$ cat config.mk
export PLATFORM = asap7
export DESIGN_NAME = bit_serial_alu_seq_flat
export DESIGN_NICKNAME = d
export VERILOG_FILES = /design/src/rtl/bit_serial_alu_seq_if.sv /design/src/rtl/bit_serial_alu_seq.sv /design/src/flat_wrapper.sv
export SDC_FILE = /design/constraint.sdc
export NUM_CORES = 1
export LEC_CHECK = 0
export ABC_AREA = 1
export BUFFER_PORTS_ARGS = -buffer_cell BUFx2_ASAP7_75t_R
export CAP_MARGIN = 15
export CORE_MARGIN = 0.5
export CORE_UTILIZATION = 25
export CORNER = TC
export CTS_BUF_LIST = BUFx8_ASAP7_75t_R
export DETAILED_ROUTE_END_ITERATION = 12
export HOLD_SLACK_MARGIN = 5.0
export PLACE_DENSITY_LB_ADDON = 0.3
export SLEW_MARGIN = 25
export SYNTH_ARGS = -nofsm -noshare
export SYNTH_HDL_FRONTEND = slang
export SYNTH_SLANG_ARGS = --single-unit
$ cat constraint.sdc
# times in ps, capacitances in fF
create_clock -name clk -period 330 [get_ports clk]
set_input_delay 33 -clock clk [delete_from_list [all_inputs] [get_ports clk]]
set_output_delay 33 -clock clk [all_outputs]
set_load 1 [all_outputs]
$ cat src/rtl/bit_serial_alu_seq_if.sv
// bit_serial_alu_seq_if: request/result bundle (start,a,b,alu_ctl in; busy,done,result,zero,overflow,carry_out out)
interface bit_serial_alu_seq_if #(parameter int WIDTH = 8) ();
  logic             start;
  logic [WIDTH-1:0] a;
  logic [WIDTH-1:0] b;
  logic [3:0]       alu_ctl;
  logic             busy;
  logic             done;
  logic [WIDTH-1:0] result;
  logic             zero;
  logic             overflow;
  logic             carry_out;
  modport master (output start, a, b, alu_ctl, input busy, done, result, zero, overflow, carry_out);
  modport slave  (input start, a, b, alu_ctl, output busy, done, result, zero, overflow, carry_out);
endinterface

$ cat src/rtl/bit_serial_alu_seq.sv
// bit_serial_alu_seq: drives a 1-bit ALU slice LSB-first over WIDTH cycles (ports: clk, rst, bus slave)
module bit_serial_alu_seq #(parameter int WIDTH = 8) (
  input logic clk,
  input logic rst,
  bit_serial_alu_seq_if.slave bus
);
  localparam int CW = $clog2(WIDTH);
  typedef enum logic [1:0] {IDLE, SHIFT, FINISH} state_t;
  state_t           state_q, state_d;
  logic [CW-1:0]    cnt_q, cnt_d;
  logic             carry_q, carry_d, cin_msb_q, cin_msb_d, sum_msb_q, sum_msb_d;
  logic [WIDTH-1:0] a_q, a_d, b_q, b_d, res_q, res_d;
  logic [3:0]       ctl_q, ctl_d;
  logic             zero_q, zero_d, ovf_q, ovf_d, co_q, co_d, done_q, done_d;
  logic             ai, bi, sum, cout, slice, last, valid, arith;
  logic [WIDTH-1:0] fin_res;
  always_comb begin
    ai      = a_q[cnt_q] ^ ctl_q[3];
    bi      = b_q[cnt_q] ^ ctl_q[2];
    sum     = ai ^ bi ^ carry_q;
    cout    = (ai & bi) | (ai & carry_q) | (bi & carry_q);
    slice   = ctl_q[1:0] == 2'd0 ? ai & bi : ctl_q[1:0] == 2'd1 ? ai | bi : ctl_q[1:0] == 2'd2 ? sum : 1'b0;
    last    = cnt_q == CW'(WIDTH - 1);
    valid   = ctl_q inside {4'b0000, 4'b0001, 4'b0010, 4'b0110, 4'b0111, 4'b1100};
    arith   = ctl_q inside {4'b0010, 4'b0110, 4'b0111};
    fin_res = !valid ? '0 : ctl_q == 4'b0111 ? {{(WIDTH-1){1'b0}}, sum_msb_q ^ cin_msb_q ^ carry_q} : res_q;
    state_d   = state_q;
    cnt_d     = cnt_q;
    carry_d   = carry_q;
    cin_msb_d = cin_msb_q;
    sum_msb_d = sum_msb_q;
    a_d       = a_q;
    b_d       = b_q;
    ctl_d     = ctl_q;
    res_d     = res_q;
    zero_d    = zero_q;
    ovf_d     = ovf_q;
    co_d      = co_q;
    done_d    = 1'b0;
    unique case (state_q)
      IDLE: if (bus.start) begin
        a_d     = bus.a;
        b_d     = bus.b;
        ctl_d   = bus.alu_ctl;
        carry_d = bus.alu_ctl[2];
        cnt_d   = '0;
        state_d = SHIFT;
      end
      SHIFT: begin
        res_d[cnt_q] = slice;
        carry_d      = cout;
        if (last) begin
          cin_msb_d = carry_q;
          sum_msb_d = sum;
          state_d   = FINISH;
        end else cnt_d = cnt_q + 1'b1;
      end
      FINISH: begin
        res_d   = fin_res;
        zero_d  = fin_res == '0;
        ovf_d   = arith & (cin_msb_q ^ carry_q);
        co_d    = arith & carry_q;
        done_d  = 1'b1;
        state_d = IDLE;
      end
      default: state_d = IDLE;
    endcase
  end
  always_ff @(posedge clk) begin
    if (rst) begin
      state_q   <= IDLE;
      cnt_q     <= '0;
      carry_q   <= 1'b0;
      cin_msb_q <= 1'b0;
      sum_msb_q <= 1'b0;
      a_q       <= '0;
      b_q       <= '0;
      ctl_q     <= '0;
      res_q     <= '0;
      zero_q    <= 1'b0;
      ovf_q     <= 1'b0;
      co_q      <= 1'b0;
      done_q    <= 1'b0;
    end else begin
      state_q   <= state_d;
      cnt_q     <= cnt_d;
      carry_q   <= carry_d;
      cin_msb_q <= cin_msb_d;
      sum_msb_q <= sum_msb_d;
      a_q       <= a_d;
      b_q       <= b_d;
      ctl_q     <= ctl_d;
      res_q     <= res_d;
      zero_q    <= zero_d;
      ovf_q     <= ovf_d;
      co_q      <= co_d;
      done_q    <= done_d;
    end
  end
  assign bus.busy      = state_q != IDLE;
  assign bus.done      = done_q;
  assign bus.result    = res_q;
  assign bus.zero      = zero_q;
  assign bus.overflow  = ovf_q;
  assign bus.carry_out = co_q;
endmodule

$ cat src/flat_wrapper.sv
// flat-port wrapper written by rule: the top's interface ports become plain ports
module bit_serial_alu_seq_flat 
#(parameter int WIDTH = 8)
  (clk, rst, bus_start, bus_a, bus_b, bus_alu_ctl, bus_busy, bus_done, bus_result, bus_zero, bus_overflow, bus_carry_out);
  bit_serial_alu_seq_if #(.WIDTH(WIDTH)) bus_i ();
  input logic clk;
  input logic rst;
  input wire logic [$bits(bus_i.start)-1:0] bus_start;
  input wire logic [$bits(bus_i.a)-1:0] bus_a;
  input wire logic [$bits(bus_i.b)-1:0] bus_b;
  input wire logic [$bits(bus_i.alu_ctl)-1:0] bus_alu_ctl;
  output wire logic [$bits(bus_i.busy)-1:0] bus_busy;
  output wire logic [$bits(bus_i.done)-1:0] bus_done;
  output wire logic [$bits(bus_i.result)-1:0] bus_result;
  output wire logic [$bits(bus_i.zero)-1:0] bus_zero;
  output wire logic [$bits(bus_i.overflow)-1:0] bus_overflow;
  output wire logic [$bits(bus_i.carry_out)-1:0] bus_carry_out;
  assign bus_i.start = bus_start;
  assign bus_i.a = bus_a;
  assign bus_i.b = bus_b;
  assign bus_i.alu_ctl = bus_alu_ctl;
  assign bus_busy = bus_i.busy;
  assign bus_done = bus_i.done;
  assign bus_result = bus_i.result;
  assign bus_zero = bus_i.zero;
  assign bus_overflow = bus_i.overflow;
  assign bus_carry_out = bus_i.carry_out;
  bit_serial_alu_seq #(.WIDTH(WIDTH)) u_core (.clk(clk), .rst(rst), .bus(bus_i));
endmodule
$ cat asap7_excerpts/config.mk
# Some lines of asap7/config.mk
# A value set with ?= is a default, which the design's own settings replace.
export DONT_USE_CELLS          = *x1p*_ASAP7* *xp*_ASAP7*
export DONT_USE_CELLS          += SDF* ICG*
export PLACE_DENSITY ?= 0.60
export MIN_ROUTING_LAYER       ?= M2
export MIN_CLK_ROUTING_LAYER   ?= M4
export MAX_ROUTING_LAYER       ?= M7
$ cat asap7_excerpts/tech.lef
# Some lines of asap7/lef/asap7_tech_1x_201209.lef
LAYER M1
  TYPE ROUTING ;
  DIRECTION VERTICAL ;
  PITCH 0.036 ;
  WIDTH 0.018 ;
END M1
LAYER M2
  TYPE ROUTING ;
  DIRECTION HORIZONTAL ;
  WIDTH 0.018 ;
  PITCH 0.045 0.036 ;
END M2
LAYER M3
  TYPE ROUTING ;
  DIRECTION VERTICAL ;
  PITCH 0.036 ;
  WIDTH 0.018 ;
END M3
LAYER M4
  TYPE ROUTING ;
  DIRECTION HORIZONTAL ;
  PITCH 0.048 ;
  WIDTH 0.024 ;
END M4
LAYER M5
  TYPE ROUTING ;
  DIRECTION VERTICAL ;
  PITCH 0.048 ;
  WIDTH 0.024 ;
END M5
LAYER M6
  TYPE ROUTING ;
  DIRECTION HORIZONTAL ;
  PITCH 0.064 ;
  WIDTH 0.032 ;
END M6
LAYER M7
  TYPE ROUTING ;
  DIRECTION VERTICAL ;
  PITCH 0.064 ;
  WIDTH 0.032 ;
  TYPE ROUTING ;
  DIRECTION VERTICAL ;
END M7
# Some lines of asap7/lef/asap7sc7p5t_28_R_1x_220121a.lef
SITE asap7sc7p5t
  CLASS CORE ;
  SIZE 0.054 BY 0.270 ;
END asap7sc7p5t
$ cat asap7_excerpts/setRC.tcl
# Some lines of asap7/setRC.tcl
# Resistance in kohm and capacitance in fF, per um of wire. Final timing uses extracted values instead.
set_layer_rc -layer M2 -resistance 4.62311E-02 -capacitance 1.84542E-01
set_layer_rc -layer M3 -resistance 3.63251E-02 -capacitance 1.53955E-01
set_layer_rc -layer M4 -resistance 2.03083E-02 -capacitance 1.89434E-01
set_layer_rc -layer M5 -resistance 1.93005E-02 -capacitance 1.71593E-01
set_layer_rc -layer M6 -resistance 1.18619E-02 -capacitance 1.76146E-01
set_layer_rc -layer M7 -resistance 1.25311E-02 -capacitance 1.47030E-01
set_wire_rc -signal -resistance 3.23151E-02 -capacitance 1.73323E-01
set_wire_rc -clock -resistance 5.13971E-02 -capacitance 1.44549E-01
$ cat asap7_excerpts/cells.lib
/* An excerpt, not the whole library; the values are those that the flow read. It holds, for a
   selection of cell families, the type with the most total area after synthesis (run 1). Some cells
   of the worst setup path after synthesis (run 1) are included. Some of that path's arcs have their
   delay table, in full. Further tables are examples, with their first few index points only. All
   files have the units and conditions of the first. Everything else is left out. */
/* asap7/lib/NLDM/asap7sc7p5t_AO_RVT_TT_nldm_211120.lib.gz */
library (asap7sc7p5t_AO_RVT_TT_nldm_211120) {
  delay_model : table_lookup;
  capacitive_load_unit (1,ff);
  leakage_power_unit : "1pW";
  time_unit : "1ps";
  voltage_unit : "1V";
  nom_temperature : 25;
  nom_voltage : 0.7;
  operating_conditions (PVT_0P7V_25C) {
    process : 1;
    temperature : 25;
    voltage : 0.7;
  }
  cell (AOI21x1_ASAP7_75t_R) {
    area : 0.11664;
    leakage_power () {
      value : 126.959;
    }
    pin (Y) {
      direction : output;
      function : "(!A1 * !B) + (!A2 * !B)";
    }
    pin (A1) {
      direction : input;
      capacitance : 1.11252;
    }
    pin (A2) {
      direction : input;
      capacitance : 0.963289;
    }
    pin (B) {
      direction : input;
      capacitance : 1.13437;
    }
  }
}
/* asap7/lib/NLDM/asap7sc7p5t_INVBUF_RVT_TT_nldm_220122.lib.gz */
library (asap7sc7p5t_INVBUF_RVT_TT_nldm_211120) {
  lu_table_template (delay_template_7x7_x1) {
    variable_1 : input_net_transition;
    variable_2 : total_output_net_capacitance;
  }
  cell (BUFx4_ASAP7_75t_R) {
    area : 0.10206;
    pin (Y) {
      direction : output;
      function : "A";
      timing () {
        related_pin : "A";
        timing_sense : positive_unate;
        timing_type : combinational;
        cell_rise (delay_template_7x7_x1) {
          index_1 ("5, 10, 20, 40, 80, 160, 320");
          index_2 ("2.88, 5.76, 11.52, 23.04, 46.08, 92.16, 184.32");
          values ( \
            "23.7587, 27.5835, 34.109, 46.0553, 69.2477, 115.287, 207.132", \
            "25.4088, 29.4016, 35.8348, 47.7925, 71.0026, 117.017, 208.998", \
            "28.9771, 32.7854, 39.2986, 51.2578, 74.4463, 120.468, 212.361", \
            "35.6106, 39.4194, 45.9622, 57.8366, 80.9503, 126.823, 218.753", \
            "45.6689, 49.6695, 56.3117, 68.2579, 91.2404, 137.248, 229.125", \
            "59.2667, 63.6185, 70.3686, 82.6114, 105.562, 151.419, 242.973", \
            "76.7032, 81.6944, 89.2514, 101.57, 124.54, 170.265, 262.29" \
          );
        }
      }
    }
    pin (A) {
      direction : input;
      capacitance : 0.538751;
    }
  }
}
/* asap7/lib/NLDM/asap7sc7p5t_OA_RVT_TT_nldm_211120.lib.gz */
library (asap7sc7p5t_OA_RVT_TT_nldm_211120) {
  cell (OA21x2_ASAP7_75t_R) {
    area : 0.10206;
    leakage_power () {
      value : 177.822;
    }
    pin (Y) {
      direction : output;
      function : "(A1 * B) + (A2 * B)";
    }
    pin (A1) {
      direction : input;
      capacitance : 0.554684;
    }
    pin (A2) {
      direction : input;
      capacitance : 0.584891;
    }
    pin (B) {
      direction : input;
      capacitance : 0.572654;
    }
  }
}
/* asap7/lib/NLDM/asap7sc7p5t_SEQ_RVT_TT_nldm_220123.lib */
library (asap7sc7p5t_SEQ_RVT_TT_nldm_220123) {
  power_lut_template (passive_power_template_7x1) {
    variable_1 : input_transition_time;
  }
  cell (DFFHQNx1_ASAP7_75t_R) {
    area : 0.2916;
    leakage_power () {
      value : 229.737;
    }
    pin (QN) {
      direction : output;
      function : "IQN";
    }
    pin (CLK) {
      direction : input;
      capacitance : 0.474736;
      internal_power () {
        when : "(!D * !QN)";
        fall_power (passive_power_template_7x1) {
          index_1 ("5, 10");
          values ( \
            "0.573837, 0.570405" \
          );
        }
      }
    }
    pin (D) {
      direction : input;
      capacitance : 0.558822;
    }
    ff (IQN,IQNN) {
      clocked_on : "CLK";
      next_state : "!D";
    }
  }
}
/* asap7/lib/NLDM/asap7sc7p5t_SIMPLE_RVT_TT_nldm_211120.lib.gz */
library (asap7sc7p5t_SIMPLE_RVT_TT_nldm_211120) {
  lu_table_template (delay_template_7x7_x1) {
    variable_1 : input_net_transition;
    variable_2 : total_output_net_capacitance;
  }
  cell (FAx1_ASAP7_75t_R) {
    area : 0.20412;
    pin (CON) {
      direction : output;
      function : "(!A * !B) + (!A * !CI) + (!B * !CI)";
    }
    pin (SN) {
      direction : output;
      function : "(A * B * !CI) + (A * !B * CI) + (!A * B * CI) + (!A * !B * !CI)";
      timing () {
        related_pin : "B";
        timing_sense : non_unate;
        timing_type : combinational;
        cell_fall (delay_template_7x7_x1) {
          index_1 ("5, 10, 20, 40, 80, 160, 320");
          index_2 ("0.72, 1.44, 2.88, 5.76, 11.52, 23.04, 46.08");
          values ( \
            "36.9205, 50.6579, 77.52, 131.066, 237.31, 449.432, 874.429", \
            "38.1933, 51.9429, 78.9884, 132.571, 238.872, 450.841, 876.014", \
            "41.1513, 55.1038, 82.0591, 135.794, 242.384, 454.345, 879.263", \
            "47.3629, 61.1132, 88.0844, 141.621, 248.016, 460.581, 885.519", \
            "58.2256, 73.4846, 101.631, 154.981, 261.204, 473.669, 898.669", \
            "73.1688, 91.3901, 123.849, 180.847, 286.859, 498.827, 925.256", \
            "93.7996, 116.304, 155.698, 223.472, 338.522, 551.384, 973.823" \
          );
        }
      }
    }
    pin (A) {
      direction : input;
      capacitance : 1.82696;
    }
    pin (B) {
      direction : input;
      capacitance : 1.99671;
    }
    pin (CI) {
      direction : input;
      capacitance : 1.49446;
    }
  }
  cell (NAND2x1_ASAP7_75t_R) {
    area : 0.08748;
    leakage_power () {
      value : 91.2355;
    }
    pin (Y) {
      direction : output;
      function : "(!A) + (!B)";
    }
    pin (A) {
      direction : input;
      capacitance : 0.990183;
    }
    pin (B) {
      direction : input;
      capacitance : 0.990331;
    }
  }
  cell (NOR2x1_ASAP7_75t_R) {
    area : 0.08748;
    leakage_power () {
      value : 82.0628;
    }
    pin (Y) {
      direction : output;
      function : "(!A * !B)";
      timing () {
        related_pin : "B";
        timing_sense : negative_unate;
        timing_type : combinational;
        cell_fall (delay_template_7x7_x1) {
          index_1 ("5, 10, 20, 40, 80, 160, 320");
          index_2 ("0.72, 1.44, 2.88, 5.76, 11.52, 23.04, 46.08");
          values ( \
            "7.43746, 9.9339, 14.7059, 24.0768, 42.7838, 80.1094, 154.764", \
            "9.06089, 11.5417, 16.4448, 25.7787, 44.5342, 81.8424, 156.466", \
            "11.6821, 14.8341, 19.867, 29.299, 48.0189, 85.2409, 159.968", \
            "15.2783, 19.5744, 26.2043, 36.3938, 55.0684, 92.5107, 166.811", \
            "20.1884, 25.9605, 35.1044, 48.7026, 69.7167, 107.044, 181.205", \
            "26.9752, 34.8514, 47.2917, 66.0905, 94.0984, 135.964, 210.14", \
            "36.3657, 47.0843, 63.6853, 89.4632, 127.108, 184.665, 268.804" \
          );
        }
      }
    }
    pin (A) {
      direction : input;
      capacitance : 1.00136;
    }
    pin (B) {
      direction : input;
      capacitance : 1.01718;
    }
  }
}
**Use of the excerpt's cells after synthesis (run 1)**

Instances and area:

| library cell | number | total area (um^2) |
|---|---|---|
| DFFHQNx1 | 40 | 11.664 |
| OA21x2 | 33 | 3.368 |
| NAND2x1 | 28 | 2.449 |
| AOI21x1 | 20 | 2.333 |
| NOR2x1 | 26 | 2.274 |
| FAx1 | 1 | 0.204 |
| BUFx4 | 1 | 0.102 |
| other types (20) | 140 | 12.743 |
| total | 289 | 35.138 |

**Worst setup path after synthesis (run 1), arc by arc**

OpenSTA, ideal clock, no wires.

- Path type: register to register
- Launch clock arrival: 0.0 ps

Arc by arc:

| library cell | arc | edge in and out | slew at the input (ps) | fanout | output load (fF) | cell delay (ps) | arrival at the output (ps) |
|---|---|---|---|---|---|---|---|
| DFFHQNx1 | CLK to QN | rise to fall | 0.0 | 1 | 2.34 | 54.1 | 54.1 |
| BUFx12f | A to Y | fall to fall | 31.2 | 6 | 8.65 | 26.2 | 80.3 |
| BUFx12f | A to Y | fall to fall | 11.1 | 10 | 12.72 | 21.3 | 101.5 |
| NOR2x2 | A to Y | fall to rise | 13.0 | 1 | 1.11 | 11.0 | 112.5 |
| OAI21x1 | A1 to Y | rise to fall | 16.7 | 1 | 1.11 | 11.2 | 123.7 |
| AOI21x1 | A1 to Y | fall to rise | 16.7 | 1 | 1.02 | 13.8 | 137.5 |
| NOR2x1 | B to Y | rise to fall | 19.9 | 1 | 0.92 | 12.5 | 150.0 |
| XOR2x2 | A to Y | fall to rise | 13.5 | 3 | 3.91 | 41.1 | 191.1 |
| FAx1 | B to SN | rise to fall | 23.3 | 2 | 1.19 | 51.2 | 242.3 |
| INVx1 | A to Y | fall to rise | 35.7 | 1 | 0.55 | 13.7 | 256.0 |
| AND3x1 | B to Y | rise to rise | 15.1 | 1 | 0.54 | 24.3 | 280.3 |
| BUFx4 | A to Y | rise to rise | 11.7 | 8 | 8.75 | 33.3 | 313.7 |
| NOR2x1 | A to Y | rise to fall | 26.1 | 1 | 0.95 | 16.0 | 329.7 |
| OAI21x1 | A2 to Y | fall to rise | 16.6 | 1 | 0.56 | 12.7 | 342.4 |

- Arrival: 342.4 ps
- Required time: 309.3 ps
- Slack: -33.0 ps

==> reports/qor.csv, run 1 <==
metric,value,unit
Buffers on Ports,35,
first-pass GRT wire length,1120,um
"worst slack, placed",-41.5,ps
I/O pins,36,
setup_tns,-267,ps
Antenna Violating Nets Remaining,0,
Seq cells post-synth,40,
GP Congestion,0.522,
Rows,43,
fin nets,367,
Synth area leaders,"DFFHQNx1, OA21x2, NAND2x1",
Setup-failing EPs final,8,
multi-input logic area,20.1,um2
final worst slack,-34.0,ps
Rel. slew slack,0.756,
maxcap violations,0,
overall power,354,uW
Worst-Skew Late Latency,49,ps
final cell count without fillers,430,
Overall Global Routing Usage,0.0524,
Syn Std Cell Area,35.1,um2
Initial Util,0.257,
largest net degree at the start of global routing,25,
Clk pwr share,0.295,
WS Path Type,flip-flop to flip-flop,
Yosys cell types,27,
die area,165,um2
async set-or-reset flop fraction in the synthesized netlist,0,
Max Clock Freq,2.75,GHz
Syn Inst Count,289,
failing checks,setup timing,
Critical Path AT,398,ps
power share of the combinational group,0.251,
"IR drop worst, VDD",0.00198,V
sequential-to-total area share from yosys stat,0.332,
Post-Place Cells,419,
DR pass1 iterations,2,
Routed WL,680,um
P_sw,104,uW
Clock Pin Slew Worst Setup and Hold Paths,17,ps
CTS tree,done,
Sw Share,0.293,
DRC,0,
min cycle time layout,364,ps
DP Wirelength,537,um
P&R area growth vs syn,20.7,%
vias in the first global route,2452,
n_diodes,0,
Fill cells,666,
Setup crit end kind,flip-flop,
status,"finished, violations left",
LEAKAGE,0.0392,uW
DR vias/cell,5.95,
CP Max Fanout,8,
CTS Buf Count,5,
Final Hold Fails,0,
most frequent cells in the layout,"INVx1, DFFHQNx1, BUFx2, OA21x2, NAND2x1",
Placeable Area,137,um2
syn avg cell area,0.122,um2
worst slew pin tran,78.1,ps
post-synth top area cell,DFFHQNx1,
clock sink count,40,
H-tree depth,2,
PD cells,8340,nW/um2
Int Pwr,250,uW
CTS Buffer Depth,2,
Worst setup SP type,flip-flop,
CTS Root Cell,BUFx8,
Synthesized Nets,313,
predominant post-synthesis flop cell,DFFHQNx1,
Max Clock Skew,2.92,ps
final period utilization,1.10,
share of cells above drive strength 1,0.381,
register share of total power,0.454,
DIE HEIGHT,12.9,um
Required @ worst endpoint,364,ps
Die Span X,12.9,um
RSZ-0062 raised after global routing,true,
grt ovf,0,
register area,11.7,um2
DR WL/cell,1.58,um
initial drt markers,49,
Ys Warns,1,
area share of the leading cell type in the synthesized netlist,0.332,
hold crit path type,primary input to flip-flop,
fin. max-slew vios,0,
vias,2558,
-- cells in the mapped netlist (4+ instances only) --
cell type,instances
NOR2x2,6
OAI21x1,18
NAND2x1,28
AOI21x1,20
AND2x2,4
BUFx2,9
OA21x2,33
DFFHQNx1,40
AO21x1,19
OA211x2,12
INVx1,39
AND3x1,13
NOR2x1,26
-- flip-flops by register name, summed over array words and instances (netlist names), 2 cells and up --
signal and count:
u_core.state_q 2, u_core.ctl_q 4, u_core.bus.result 8, u_core.cnt_q 3
u_core.a_q 8, u_core.b_q 8
-- power by group through the flow --
stage / logic, uW / registers, uW / clock network (uW)
detailed placement: 85.0 / 165 / 0
global route: 93.5 / 161 / 110
CTS: 91.3 / 161 / 107
floorplan: 70.3 / 164 / 0
finish: 88.9 / 161 / 104
global placement: 84.8 / 165 / 0
-- worst max-delay path, cell delays in order (launching register included) --
cell,delay [ps]
DFFHQNx1,71
BUFx6f,34
NOR2x1,17
INVx1,12
AOI21x1,15
OAI21x1,13
AOI21x1,18
NOR2x2,18
FAx1,54
INVx1,16
AND3x1,28
BUFx6f,24
OAI21x1,12
AOI21x1,13
-- layout make-up --
class / count / share of cell area
Clock buffer: 5 / 0.0206
Clock inverter: 3 / 0.00413
Inverter: 42 / 0.0454
Multi-Input combinational cell: 193 / 0.474
Sequential cell: 40 / 0.275
Tap cell: 86 / 0.0591
Timing Repair Buffer: 61 / 0.122
-- path summary, 6_finish.rpt --
path,from,end,slack [ps],cells after the start
min reg2reg,u_core.cin_msb_q,u_core.cin_msb_q,57,1
max,u_core.cnt_q[0],u_core.bus.result[6],-34,13
min,bus_b[1],u_core.b_q[1],7,2
max reg2reg,u_core.cnt_q[0],u_core.bus.result[6],-34,13
-- metal layers --
metal  share of wire  track usage  wire, um  vias to the layer above
M5             0.022       0.0122        15                        0
M2              0.45        0.127       309                     1391
M1                 -            -         -                     1058
M4             0.056       0.0161        38                       20
M3              0.46       0.0997       316                       89
M6                 0            0         0                        0
M7                 0            0         0                        -
-- logic make-up (layout without fill, tap and decap cells) --
| group | after synthesis | after routing | synth area share |
|---|---|---|---|
| AO/OA/AOI/OAI | 105 | 105 | 0.322 |
| XOR/XNOR | 3 | 3 | 0.0137 |
| adder cells (fa/ha/maj) | 1 | 1 | 0.00581 |
| buffers and inverters | 56 | 111 | 0.0996 |
| flip-flops | 40 | 40 | 0.332 |
| AND/OR/NAND/NOR | 84 | 84 | 0.227 |
-- metrics by stage --
step | util | hold WS, ps | instance area [um2]
after CTS | 0.310 | 7.13 | 42.4
after global routing | 0.310 | 6.06 | 42.4
after floorplan | - | 42.2 | 35.2
after global placement | 0.300 | 55.9 | 41.0
after detailed placement | 0.300 | 56.2 | 41.0
final | 0.310 | 6.61 | 42.4
-- repair_timing --
item | CTS | global route
pin swaps | 5 | 4
endpoints found under the setup margin | 8 | 9
hold buffers | 0 | 0
setup buffers | 3 | 2
gates resized for setup | 3 | 0
gates cloned | 0 | 0
(Power assumes the default switching activity.)
==> run 2: changes to the inputs <==
CORE_MARGIN = 1   (was 0.5)
MAX_ROUTING_LAYER = M5   (was default)
==> reports/qor.csv, run 2 (same netlist as run 1, synthesis figures left out) <==
metric,value,unit,change
DP Wirelength,553,um,+3.0%
first-pass GRT wire length,1130,um,+0.89%
Die Span X,13.9,um,+7.8%
CTS Root Cell,BUFx8,,
CP max-delay cell,DFFHQNx1,,
Initial Util,0.256,,-0.00117
I/O pins,36,,unchanged
Placeable Area,137,um2,+0.46%
multi-input logic area,20.1,um2,+0.29%
most frequent cells in the layout,"INVx1, DFFHQNx1, BUFx2, OA21x2, NAND2x1",,
fin nets,367,,unchanged
vias,2508,,-2.0%
n_diodes,0,,unchanged
initial drt markers,28,,-43%
failing checks,setup timing,,
Overall Global Routing Usage,0.0588,,+0.00643
R2R cell count,12,,-1
worst r2r dst,u_core.bus.result[4],,
crit path capture,u_core.bus.result[4],,
DIE HEIGHT,13.9,um,+7.8%
GP Congestion,0.573,,+9.8%
Setup crit end kind,flip-flop,,
Crit path max-delay family,buffers and inverters,,
WS Path Type,flip-flop to flip-flop,,
Worst-Skew Late Latency,49,ps,about the same
Critical Path AT,402,ps,+4 ps
PD cells,8400,nW/um2,+0.77%
Antenna Violating Nets Remaining,0,,unchanged
M4 routed WL,33,um,-13%
"worst slack, placed",-41.4,ps,+0.179 ps
DR vias/cell,5.83,,-2.0%
P&R area growth vs syn,20.7,%,unchanged
Worst setup SP type,flip-flop,,
Max Clock Skew,2.93,ps,+0.0130 ps
grt ovf,0,,unchanged
"slowest stage delay, CP",69,ps,-2 ps
Routed WL,683,um,+0.44%
Max Clock Freq,2.72,GHz,-1.1%
Final Hold Fails,0,,unchanged
clock sink count,40,,unchanged
Rel. slew slack,0.418,,-0.338
register area,11.7,um2,unchanged
largest net degree at the start of global routing,29,,+16%
DRC,0,,unchanged
Required @ worst endpoint,364,ps,about the same
worst slew pin tran,186,ps,+108 ps
H-tree depth,2,,unchanged
final worst slack,-38.3,ps,-4.22 ps
RSZ-0062 raised after global routing,true,,
CP Max Fanout,8,,unchanged
fin. max-slew vios,0,,unchanged
CTS tree,done,,
CP Cell Sequence,"BUFx6f, NOR2x1, OAI21x1, AOI21x1, NOR2x1, XOR2x2, FAx1, INVx1, AND3x1, BUFx6f, OAI21x1, AOI21x1",,
Setup crit start,u_core.cnt_q[0],,
CTS Buffer Depth,2,,unchanged
"IR drop worst, VDD",0.00198,V,about the same
DR pass1 iterations,4,,+2
M3 WL,304,um,-3.8%
die area,192,um2,+16%
WL M2,322,um,+4.2%
Crit path depth,12,,-1
final period utilization,1.12,,+0.0128
CTS Buf Count,5,,unchanged
LEAKAGE,0.0390,uW,-0.50%
share of cells above drive strength 1,0.384,,+0.00291
Clock Pin Slew Worst Setup and Hold Paths,17,ps,about the same
vias in the first global route,2389,,-2.6%
min cycle time layout,368,ps,+4.22 ps
Buffers on Ports,35,,unchanged
source of the worst register-to-register timing path,u_core.cnt_q[0],,
min-delay src,bus_alu_ctl[3],,
Worst R2R Setup Slack,-38,ps,-4 ps
DR WL/cell,1.59,um,+0.44%
maxcap violations,0,,unchanged
Fill cells,684,,+2.7%
Setup-failing EPs final,9,,+1
hold crit path type,primary input to flip-flop,,
overall power,356,uW,+0.77%
Bufs and invs on worst path,3,,-1
Rows,43,,unchanged
status,"finished, violations left",,
## run 2: cell types whose count changed in the layout (fill, tap and decap cells not counted)
cell    previous run  this run
BUFx3             20        21
BUFx6f             6         5
NOR2x1            25        24
NOR2x2             7         8
## run 2: what timing repair did
item | 4_1_cts | 5_1_grt
pin swaps | 7 | 2
setup buffers | 2 | 1
hold buffers | 0 | 0
resized for setup | 3 | 0
setup endpoints to repair | 8 | 9
## run 2: worst register-to-register path: cells and delay by family, from the launching register on
family	cells	stage delay, ps
AND/OR/NAND/NOR	3	61
flip-flops	1	69
AO/OA/AOI/OAI	4	53
XOR/XNOR	1	39
buffers and inverters	3	76
adder cells (fa/ha/maj)	1	56
## run 2: how the worst min path moves through the flow
stage | end | slack (ps) | cells past startpoint
6_report | u_core.ctl_q[3] | 7 | 2
5_1_grt | u_core.b_q[1] | 5 | 2
4_1_cts | u_core.b_q[1] | 7 | 2
3_5_place_dp | u_core.cin_msb_q | 56 | 1
3_3_place_gp | u_core.cin_msb_q | 56 | 1
2_1_floorplan | u_core.cin_msb_q | 42 | 2
## run 2: stage by stage
step / area [um2] / utilization / setup TNS, ps / hold WS (ps) / std cells
2_1_floorplan: 35.2 / - / -184 / 42.2 / 289
3_3_place_gp: 40.9 / 0.298 / -275 / 56.1 / 419
3_5_place_dp: 40.9 / 0.298 / -327 / 56.2 / 419
4_1_cts: 42.3 / 0.308 / -272 / 6.63 / 429
5_1_grt: 42.4 / 0.309 / -428 / 5.30 / 430
6_report: 42.4 / 0.309 / -302 / 7.08 / 430
## run 2: routing by layer
metal | vias up | track usage | share of wire
M1 | 1058 | - | -
M2 | 1342 | 0.111 | 0.47
M3 | 85 | 0.0793 | 0.45
M4 | 23 | 0.0152 | 0.048
M5 | 0 | 0.0161 | 0.035
M6 | 0 | - | 0
M7 | - | - | 0
## run 2: layout make-up
type	count	share of cell area
Timing Repair Buffer	61	0.121
Multi-Input combinational cell	193	0.475
Tap cell	86	0.0591
Sequential cell	40	0.275
Inverter	42	0.0454
Clock buffer	5	0.0206
Clock inverter	3	0.00413
## run 2: report_power, final
part           internal (uW)  switching [uW]
registers                153            7.13
logic                   43.5            46.8
clock network           54.2            51.3
